File: src/rtl/botoes_condicionador.sv
// Conditions the four raw push-buttons for the memory game: two-flop synchroniser, whole-vector debounce,
// and a small FSM that passes on single presses only and flags multi-button presses.
module botoes_condicionador #(
  parameter int N_BOTOES        = 4,
  parameter int DEBOUNCE_CICLOS = 50000
) (
  input  logic                clock,
  input  logic                reset,
  input  logic [N_BOTOES-1:0] botoes_brutos,
  output logic [N_BOTOES-1:0] botoes,
  output logic                jogada_pulso,
  output logic                invalida,
  output logic [3:0]          db_estado
);

  localparam int CW = (DEBOUNCE_CICLOS > 2) ? $clog2(DEBOUNCE_CICLOS) : 1;
  localparam logic [CW-1:0] CONT_MAX = CW'(DEBOUNCE_CICLOS - 1);

  typedef enum logic [1:0] {
    OCIOSO      = 2'd0,
    PRESSIONADO = 2'd1,
    MULTIPLO    = 2'd2
  } estado_t;

  logic [N_BOTOES-1:0] s1, sinc, anterior, estavel;
  logic [CW-1:0]       contagem;
  estado_t             estado, estado_prox;
  logic [N_BOTOES-1:0] botoes_prox;
  logic                jogada_prox, invalida_prox;

  function automatic logic um_bit(input logic [N_BOTOES-1:0] v);
    return (v != '0) && ((v & (v - N_BOTOES'(1))) == '0);
  endfunction

  always_ff @(posedge clock) begin
    if (!reset) begin
      s1       <= '0;
      sinc     <= '0;
      anterior <= '0;
    end else begin
      s1       <= botoes_brutos;
      sinc     <= s1;
      anterior <= sinc;
    end
  end

  // Any change of the synchronised vector restarts the count; the count saturates, never wraps.
  always_ff @(posedge clock) begin
    if (!reset) begin
      contagem <= '0;
      estavel  <= '0;
    end else if (sinc != anterior) begin
      contagem <= '0;
    end else if (contagem != CONT_MAX) begin
      contagem <= contagem + CW'(1);
    end else begin
      estavel <= sinc;
    end
  end

  always_comb begin
    estado_prox   = estado;
    botoes_prox   = botoes;
    jogada_prox   = 1'b0;
    invalida_prox = 1'b0;
    case (estado)
      OCIOSO: begin
        botoes_prox = '0;
        if (estavel == '0) begin
          estado_prox = OCIOSO;
        end else if (um_bit(estavel)) begin
          estado_prox = PRESSIONADO;
          botoes_prox = estavel;
          jogada_prox = 1'b1;
        end else begin
          estado_prox   = MULTIPLO;
          invalida_prox = 1'b1;
        end
      end
      PRESSIONADO: begin
        if (estavel == botoes) begin
          estado_prox = PRESSIONADO;
        end else if (estavel == '0) begin
          estado_prox = OCIOSO;
          botoes_prox = '0;
        end else begin
          estado_prox   = MULTIPLO;
          botoes_prox   = '0;
          invalida_prox = 1'b1;
        end
      end
      MULTIPLO: begin
        botoes_prox = '0;
        if (estavel == '0) begin
          estado_prox = OCIOSO;
        end else begin
          estado_prox = MULTIPLO;
        end
      end
      default: begin
        estado_prox = OCIOSO;
        botoes_prox = '0;
      end
    endcase
  end

  always_ff @(posedge clock) begin
    if (!reset) begin
      estado       <= OCIOSO;
      botoes       <= '0;
      jogada_pulso <= 1'b0;
      invalida     <= 1'b0;
    end else begin
      estado       <= estado_prox;
      botoes       <= botoes_prox;
      jogada_pulso <= jogada_prox;
      invalida     <= invalida_prox;
    end
  end

  assign db_estado = {2'b00, estado};

endmodule

File: config.mk
export PLATFORM = ihp-sg13g2
export DESIGN_NAME = botoes_condicionador
export DESIGN_NICKNAME = d
export VERILOG_FILES = /design/src/rtl/botoes_condicionador.sv
export SDC_FILE = /design/constraint.sdc
export NUM_CORES = 1
export LEC_CHECK = 0
export BUFFER_PORTS_ARGS = -buffer_cell sg13g2_buf_1
export CAP_MARGIN = 20
export CORE_UTILIZATION = 45
export CTS_BUF_LIST = sg13g2_buf_16
export CTS_CLUSTER_DIAMETER = 50
export DETAILED_ROUTE_END_ITERATION = 6
export PLACE_DENSITY = 0.75
export RECOVER_POWER = 25
export SLEW_MARGIN = 15
export SYNTH_ARGS = -nofsm -noshare
export SYNTH_HDL_FRONTEND = slang
export SYNTH_SLANG_ARGS = --single-unit
File: constraint.sdc
create_clock -name clock -period 1.4 [get_ports clock]
set_input_delay 0.07 -clock clock [delete_from_list [all_inputs] [get_ports clock]]
set_output_delay 0.07 -clock clock [all_outputs]
set_load 0.05 [all_outputs]
# Word-level counts from Yosys, hierarchy flattened
# Index checks and enable logic that the tools add are counted.
# Widths: inputs -> output; s select.
[word_totals] register_bits=40 output_inout_bits=10 elab_cells=45
[classes] n_addsub=2 eq_ne=6 muxes=15 bitwise=5 n_reduce_logical=8
[ops] op="$add 16x1->16 const B" n=1
[ops] op="$ne 16x16->1 const B" n=1
[ops] op="$mux 4" n=3
[ops] op="$logic_not 4->1" n=2
[ops] op="$mux 2" n=4
[ops] op="$pmux 4 s2" n=1
[ops] op="$pmux 2 s3" n=1
[ops] op="$mux 1" n=5
[ops] op="$and 4x4->4" n=1
[ops] op="$eq 4x4->1" n=1
[ops] op="$ne 4x4->1" n=1
[ops] op="$not 1->1" n=4
[ops] op="$reduce_bool 4->1" n=1
[ops] op="$sub 4x1->4 const B" n=1
[ops] op="$reduce_or 3->1" n=1
[ops] op="$eq 2x1->1 const B" n=1
[ops] op="$eq 2x2->1 const B" n=1
[ops] op="$logic_not 2->1" n=1
[ops] op="$ne 2x2->1 const B" n=1
[ops] op="$pmux 1 s2" n=1
[ops] op="$reduce_and 2->1" n=1
[ops] op="$reduce_or 2->1" n=1
[ops] op="$logic_and 1x1->1" n=1

# Depth between registers and ports, before layout
# Gate-level depths: netlist of the first run.
[depth] depth_word=7 ltp_mapped=5

# Worst setup path before layout of the first run
# Ideal clock, no wire load.
[synth_path] path_type="reg2reg" start="register botoes[3]" end="register estado[1]" setup_ns=0.119 arrival_time_ns=1.015 required_time_ns=1.281 setup_slack_ns=0.266 path_stages_with_launch=5 n_path_buf=0 cell_sequence="dfrbpq_1 -> xor2_1 -> nor4_1 -> nor3_1 -> a21o_1"
[synth_via] elab_chain_len=3
[synth_lines] item="from (decl)" line_no="10" source="output logic [N_BOTOES-1:0] botoes,"
[synth_lines] item="from (signal assigned)" line_no="115" source="botoes <= botoes_prox;"
[synth_lines] item="$eq 4x4->1" line_no="81" source="if (estavel == botoes) begin"
[synth_lines] item="$mux 2" line_no="81"
[synth_lines] item="$pmux 2 s3" line_no="66" source="case (estado)"
[synth_lines] item="to (signal assigned)" line_no="114" source="estado <= estado_prox;"
[synth_lines] item="to (decl)" line_no="27" source="estado_t estado, estado_prox;"
# Every way passes these cells.
# A chain may end at the register's enable or synchronous reset.

# Worst setup path after layout of the first run
[layout_path] start="register sinc[2]" end="register contagem[11]"
[layout_via] elab_chain_len=2
[layout_lines] item="from (decl)" line_no="25" source="logic [N_BOTOES-1:0] s1, sinc, anterior, estavel;"
[layout_lines] item="from (signal assigned)" line_no="38" source="sinc <= '0;"
[layout_lines] item="from (signal assigned)" line_no="42" source="sinc <= s1;"
[layout_lines] item="$ne 4x4->1" line_no="52" source="end else if (sinc != anterior) begin"
[layout_lines] item="$reduce_or 2->1 (no line)"
[layout_lines] item="to (signal assigned)" line_no="55" source="contagem <= contagem + CW'(1);"
[layout_lines] item="to (decl)" line_no="26" source="logic [CW-1:0] contagem;"
# Every way passes these cells.

==> reports/metrics.cfg, run 1 <==
[status]
status=complete, no violations

[sta]
rsz0062_at_grt=no
drv_fanout=0
min_period_over_period_pct=85.5
setup_tns_ps=0
fmax_mhz=835
min_period_ps=1200
hold_viol_final=0
maxSlewViolCount=0
setup_viol=0
fin_skew_ps=2.83
worstMarginPinSlew_ps=337
hold_ws_ps=59.1
max-slew-margin-rel_pct=86.6

[worst_setup_path]
required_ps=1430
path_delay_family=simple AND/OR/NAND/NOR gates
r2r_start=sinc[2]$_SDFF_PN0_
r2r_slack_ps=200
reg2reg_depth=5
slowest_delay_ps=290
cp.arrival_ps=1230
worstSetupPathType=flop to flop
crit_path_end_kind=flop
crit_chain=xor2_1, nor4_2, nand2_1, buf_1, nor2_1
crit_path_max_fanout=8
critPathSlowestCell=nand2_1
r2r-end=contagem[11]$_SDFFE_PP0P_
path_buf_inv=1
cp-start-kind=flop

[drt]
metal4_length_um=82
num_vias=1317
drt-initial-drc-count=55
metal2Wirelength_mm=2.56
dr.pass1.iters=4
highest_layer=Metal4
ant_nets=0
avgRoutedWirePerCell_um=18.7
dr_wl_metal3_mm=2.00
vias_per_cell=5.29
drc=0
drt_wl_total_mm=4.65

[clocking]
cts_made_buffers=9
clock_path_buffers=2
cts_resized=0
clk_latency_ps=160
hold_buffers=0
post-cts-setup-buffers=0
clock_sinks=40
root_buffer=buf_16
cts_max_level=3
clk_pin_slew_worst_paths_ps=20
cts_tree=built

[logic_synthesis]
ys_seq_area_share_pct=57.5
yosysUniqueCellTypes=29
yosys_warnings=1
synthesis.instances=183
ys_ff_latch=40
avgSynthCellArea_um2=18.6
synthesis.area_mm2=0.00341

[min_path]
hold_class=input port to flop
whs_path_depth=2
whs_endpoint=s1[1]$_SDFF_PN0_
hold_start=botoes_brutos[1]

[place]
place_congestion=0.471
place_hpwl_mm=3.50
placement.io_buffers=13

[pwr]
sw_frac_of_total_pct=13.6
p_total_mw=2.91
combPwrFrac_pct=2.0
p_leak_nw=207
ir_worst_vdd_v=0.00415
p_clk_share_pct=43.9
switching_power_mw=0.397
p_int_mw=2.52
pwr-share-seq_pct=54.1
powerDensity_mw_per_mm2=689

[global_route]
track_usage_pct=4.90
gr-total-overflow=0
grt_max_degree=9
antenna_found_initial=0
first_global_vias=1329
grt_pass1_wl_mm=7.73

[job]
maxCapViolations=0

[floorplan]
fp.dieW_um=122
nWellTaps=0
fp.coreArea_mm2=0.00719
die_area_mm2=0.0149
initial_core_util_pct=47.4
die_y_um=122
ios=16
row_count=22

[cells_and_area]
antenna_cells=0
areaGrowthSynthToFinish_pct=24.1
drive_above_1_share_pct=4.82
final_core_util_pct=58.9
nets=257
mostFrequentLayoutCells=40 x dfrbpq_1, 40 x tiehi, 24 x buf_1

==> synth_stat cells (all sizes together) <==
master  number  area share [%]
dfrbpq      40              57
nor2        18             3.8
and2        17             4.5
xor2        11             4.7
nand3       10             2.7
nor3         9             2.4
nor4         9             3.5
xnor2        9             3.8
a21oi        8             2.1
buf          7             1.5
inv          7             1.1
nand2        7             1.6
nand4        7             2.2
mux2         4             2.1
nand2b       4             1.1
or2          3            0.80
a21o         2            0.75
a221oi       2            0.85
nand3b       2            0.75
a22oi        1            0.32
and4         1            0.43
nor2b        1            0.27
o21ai        1            0.27
or4          1            0.43
tiehi        1            0.21
tielo        1            0.21
==> area by class of cell <==
| class | instances | area [um2] |
|---|---|---|
| clock buffers | 9 | 408 |
| fillers | 372 | 2960 |
| inverters | 7 | 38.1 |
| multi-input cells | 127 | 1340 |
| flip-flops and latches | 40 | 1960 |
| tie cells | 42 | 305 |
| repair buffers | 24 | 174 |
==> worst register-to-register path: cells and delay by family (launching register included) <==
kind	cells	stage delay [ps]
xor gates and xnor gates	1	110
buffers and inverters	1	180
DFF	1	180
and+or+nand+nor	3	610
==> layer usage <==
metal / track usage [%] / vias up
Metal1: - / 755
Metal2: 13.3 / 542
Metal3: 7.04 / 20
Metal4: 0 / 0
Metal5: 0 / -
==> power groups by stage <==
stage | Sequential, mW | Clock (mW) | Combinational [mW]
after floorplan | 1.59 | 0 | 0.0445
after global placement | 1.59 | 0 | 0.0561
after detailed placement | 1.59 | 0 | 0.0572
after CTS | 1.58 | 1.31 | 0.0574
after global routing | 1.58 | 1.34 | 0.0686
final | 1.58 | 1.28 | 0.0589
==> through the flow <==
step | setup slack (ps) | area [um2] | cells
3_3_place_gp | 260 | 3820 | 240
3_5_place_dp | 218 | 3820 | 240
5_1_grt | 114 | 4230 | 249
4_1_cts | 214 | 4230 | 249
6_report | 203 | 4230 | 249
2_1_floorplan | 266 | 3700 | 223
==> sequential cells by signal, summed over array words and instances, names as in the netlist <==
| name | flops |
|---|---|
| anterior | 4 |
| botoes | 4 |
| estavel | 4 |
| jogada_pulso | 1 |
| invalida | 1 |
| estado | 2 |
| sinc | 4 |
| s1 | 4 |
| contagem | 16 |
==> kinds of logic after synthesis <==
kind of cell              share of synthesized area [%]
muxes                                              2.13
AOI/OAI and AO/OA                                  4.31
DFF                                                57.5
and+or+nand+nor                                    24.5
xor gates and xnor gates                           8.52
other                                             0.426
buffers and inverters                              2.66
==> worst max-delay path by stage <==
stage	slack [ps]	start	cells after the start	end
after floorplan	270	botoes[3]$_SDFFE_PN0P_	4	estado[1]$_SDFF_PN0_
after global placement	260	sinc[2]$_SDFF_PN0_	5	contagem[6]$_SDFFE_PP0P_
after detailed placement	220	sinc[2]$_SDFF_PN0_	5	contagem[11]$_SDFFE_PP0P_
after CTS	210	sinc[2]$_SDFF_PN0_	5	contagem[11]$_SDFFE_PP0P_
after global routing	110	sinc[1]$_SDFF_PN0_	5	contagem[7]$_SDFFE_PP0P_
final	200	sinc[2]$_SDFF_PN0_	5	contagem[11]$_SDFFE_PP0P_
Note: power is estimated with default switching activity, not from simulation.
==> run 2, diff against run 1 <==
--- a/config.mk
+++ b/config.mk
@@ -8,3 +8,2 @@
 export BUFFER_PORTS_ARGS = -buffer_cell sg13g2_buf_1
-export CAP_MARGIN = 20
 export CORE_UTILIZATION = 45
==> constraint.sdc (replaced) <==
create_clock -name clock -period 1.4 [get_ports clock]
set_input_delay 0.21 -clock clock [delete_from_list [all_inputs] [get_ports clock]]
set_output_delay 0.21 -clock clock [all_outputs]
set_load 0.05 [all_outputs]
==> run 2 against run 1 <==
Effect of this change: global-route usage grew 0.11 points; sequential share of layout area is the same; critical path depth down 1; hold slack improved by 140 ps; final area did not move; critical endpoint is now contagem[1]$_SDFFE_PP0P_; largest cell class unchanged.
==> reports/metrics.cfg, run 2 (synthesis gave the netlist of run 1 again) <==
[status]
status=complete, no violations

[worst_setup_path]
crit_path_max_fanout=6
required_ps=1420
crit_path_end_kind=flop
cp.arrival_ps=1220
cp-start-kind=flop
worstSetupPathType=flop to flop

[clocking]
cts_made_buffers=9
cts_tree=built
clk_latency_ps=160
post-cts-setup-buffers=0
clock_path_buffers=2
clock_sinks=40
clk_pin_slew_worst_paths_ps=20
cts_max_level=3
hold_buffers=0
cts_resized=0
root_buffer=buf_16

[drt]
drt-initial-drc-count=56
dr.pass1.iters=4
vias_per_cell=5.35
ant_nets=0
drc=0
num_vias=1333
avgRoutedWirePerCell_um=19.5
drt_wl_total_mm=4.85

[sta]
setup_tns_ps=0
min_period_over_period_pct=86.1
drv_fanout=0
min_period_ps=1210
fmax_mhz=829
maxSlewViolCount=0
max-slew-margin-rel_pct=86.1
fin_skew_ps=7.70
hold_ws_ps=198
worstMarginPinSlew_ps=349
setup_viol=0
rsz0062_at_grt=no
hold_viol_final=0

[pwr]
ir_worst_vdd_v=0.00460
p_leak_nw=204
powerDensity_mw_per_mm2=689

[place]
placement.io_buffers=13
post-place-cells=240
place_congestion=0.471
place_hpwl_mm=3.57

[global_route]
grtUsagemetal2_pct=12.9
grt_max_degree=9
first_global_vias=1336
grtUsagemetal4_pct=0
grt_use_metal3_pct=7.76
grt_pass1_wl_mm=7.84
top_usage_layer=Metal2
gr-total-overflow=0
antenna_found_initial=0
track_usage_pct=5.01

[floorplan]
row_count=22
fp.dieW_um=122
fp.coreArea_mm2=0.00719
die_area_mm2=0.0149
die_y_um=122
nWellTaps=0
initial_core_util_pct=47.4
ios=16

[cells_and_area]
nets=257
antenna_cells=0
multi_input_area_mm2=0.00134
regMostFlops=contagem
largest_register_ffs=16
final_core_util_pct=58.9
stdcell_count=249
fillers=391
mostFrequentLayoutCells=40 x dfrbpq_1, 40 x tiehi, 24 x buf_1
seq_area_mm2=0.00196
drive_above_1_share_pct=4.82
areaGrowthSynthToFinish_pct=24.1

[min_path]
hold_class=input port to flop

[job]
maxCapViolations=0

run 2: cell counts in the layout (fill, tap and decap cells not counted):
No cell type changed its count.
run 2: cell type report:
type	instances	share of cell area, %
Clock buffer	9	9.65
Sequential cell	40	46.3
Timing Repair Buffer	24	4.12
Multi-Input combinational cell	127	31.8
Inverter	7	0.901
Tie cell	42	7.21
run 2: per-layer routing:
layer	vias up	part of all wire [%]	wire (um)
Metal5	-	0	0
Metal1	752	-	-
Metal4	0	4.9	235
Metal3	42	42	2020
Metal2	539	53	2590
run 2: worst paths after layout:
| check | from | to | slack (ps) | cells past startpoint |
|---|---|---|---|---|
| hold / removal | botoes_brutos[1] | s1[1]$_SDFF_PN0_ | 200 | 2 |
| setup reg to reg | contagem[1]$_SDFFE_PP0P_ | contagem[1]$_SDFFE_PP0P_ | 190 | 4 |
| setup / recovery | contagem[1]$_SDFFE_PP0P_ | contagem[1]$_SDFFE_PP0P_ | 190 | 4 |
| hold reg to reg | s1[3]$_SDFF_PN0_ | sinc[3]$_SDFF_PN0_ | 260 | 1 |
run 2: per-stage QoR:
stage | area, um2 | power, mW | worst slack, ps
floorplan | 3700 | 1.63 | 266
global placement | 3820 | 1.64 | 257
detailed placement | 3820 | 1.64 | 223
CTS | 4230 | 2.94 | 209
global route | 4230 | 2.99 | 118
finish | 4230 | 2.92 | 194
run 2: critical path, stage by stage (launching register included):
cell and delay [ps]:
dfrbpq_1 220, nand4_1 160, nor4_1 330, a21oi_1 200, o21ai_1 150
run 2: power by group:
| part | internal (mW) | switching, mW | total, mW |
|---|---|---|---|
| logic | 0.0160 | 0.0427 | 0.0588 |
| registers | 1.57 | 0.00673 | 1.58 |
| clock network | 0.931 | 0.349 | 1.28 |
| total | 2.52 | 0.398 | 2.92 |
==> run 3, diff against run 2 <==
==> constraint.sdc (replaced) <==
create_clock -name clock -period 1.4 [get_ports clock]
set_input_delay 0.14 -clock clock [delete_from_list [all_inputs] [get_ports clock]]
set_output_delay 0.14 -clock clock [all_outputs]
set_load 0.05 [all_outputs]
==> run 3 against run 2 <==
Effect of this change: cell count unchanged; combinational power decreased by 2%; non-clock buffer count is the same; core utilization unchanged; register-to-register slack better by 40 ps.
==> reports/metrics.cfg, run 3 (synthesis gave the netlist of run 1 again) <==
[status]
status=complete, no violations

[sta]
min_period_ps=1170
setup_tns_ps=0
fmax_mhz=856
setup_viol=0
fin_skew_ps=2.43
min_period_over_period_pct=83.4
hold_viol_final=0
drv_fanout=0
max-slew-margin-rel_pct=86.2
worstMarginPinSlew_ps=346
maxSlewViolCount=0
fin_ws_ps=232
rsz0062_at_grt=no

[drt]
dr_wl_metal3_mm=1.96
drc=0
drt-initial-drc-count=72
dr.pass1.iters=4
metal2Wirelength_mm=2.46
metal4_length_um=69
num_vias=1309
vias_per_cell=5.26
avgRoutedWirePerCell_um=18.0
drt_wl_total_mm=4.48
ant_nets=0

[pwr]
p_total_mw=2.91
p_leak_nw=208
ir_worst_vdd_v=0.00421
powerDensity_mw_per_mm2=689

[cells_and_area]
drive_above_1_share_pct=4.82
fillers=365
nets=257
antenna_cells=0
largest_register_ffs=16
final_core_util_pct=58.9
areaGrowthSynthToFinish_pct=24.1
regMostFlops=contagem
stdcell_count=249
multi_input_area_mm2=0.00134
mostFrequentLayoutCells=40 x dfrbpq_1, 40 x tiehi, 24 x buf_1
seq_area_mm2=0.00196

[clocking]
cts_tree=built
clk_pin_slew_worst_paths_ps=20
clock_path_buffers=2
cts_made_buffers=9
cts_max_level=3
clock_sinks=40
clk_latency_ps=160
cts_resized=0
post-cts-setup-buffers=0
hold_buffers=0
root_buffer=buf_16

[place]
post-place-cells=240
place_congestion=0.471
placement.io_buffers=13
place_hpwl_mm=3.33
dpl_worst_slack_ps=263

[global_route]
grt_max_degree=9
track_usage_pct=4.57
gr-total-overflow=0
grt_pass1_wl_mm=7.32
first_global_vias=1294
antenna_found_initial=0

[worst_setup_path]
cp.arrival_ps=1180
cp-start-kind=flop
crit_path_end_kind=flop
required_ps=1410
crit_path_max_fanout=6
worstSetupPathType=flop to flop

[floorplan]
fp.coreArea_mm2=0.00719
initial_core_util_pct=47.4
ios=16
row_count=22
fp.dieW_um=122
nWellTaps=0
die_y_um=122
die_area_mm2=0.0149

[job]
maxCapViolations=0

[min_path]
hold_class=input port to flop

==> run 3: cell counts in the layout (fill, tap and decap cells not counted) <==
No cell type changed its count.
==> run 3: critical path, stage by stage (launching register included) <==
cell and delay, ps:
dfrbpq_1 230, nand4_1 160, nor4_1 310, a21oi_1 180, o21ai_1 140
==> run 3: final timing paths <==
path	cells past startpoint	slack, ps	from	endpoint
setup / recovery	4	230	contagem[1]$_SDFFE_PP0P_	contagem[1]$_SDFFE_PP0P_
hold / removal	2	130	botoes_brutos[0]	s1[0]$_SDFF_PN0_
setup reg to reg	4	230	contagem[1]$_SDFFE_PP0P_	contagem[1]$_SDFFE_PP0P_
hold reg to reg	1	250	s1[1]$_SDFF_PN0_	sinc[1]$_SDFF_PN0_
==> run 3: report_power, final <==
part | switching (mW) | internal, mW
Sequential | 0.00702 | 1.57
Clock | 0.347 | 0.931
Combinational | 0.0418 | 0.0160
Total | 0.396 | 2.52
==> run 3: layout make-up <==
class | instances | area share (%)
Timing Repair Buffer | 24 | 4.12
Sequential cell | 40 | 46.3
Multi-Input combinational cell | 127 | 31.8
Clock buffer | 9 | 9.65
Tie cell | 42 | 7.21
Inverter | 7 | 0.901
==> run 3: routing by layer <==
| layer | global-route usage (%) | vias to the layer above | share of wire (%) |
|---|---|---|---|
| Metal3 | 6.72 | 16 | 44 |
| Metal1 | - | 753 | - |
| Metal4 | 0 | 0 | 1.5 |
| Metal2 | 12.2 | 540 | 55 |
| Metal5 | 0 | - | 0 |
==> run 3: metrics by stage <==
step | cell area (um2) | hold WS, ps
2_1_floorplan | 3700 | 231
3_5_place_dp | 3820 | 252
4_1_cts | 4230 | 119
5_1_grt | 4230 | 118
3_3_place_gp | 3820 | 250
6_report | 4230 | 129
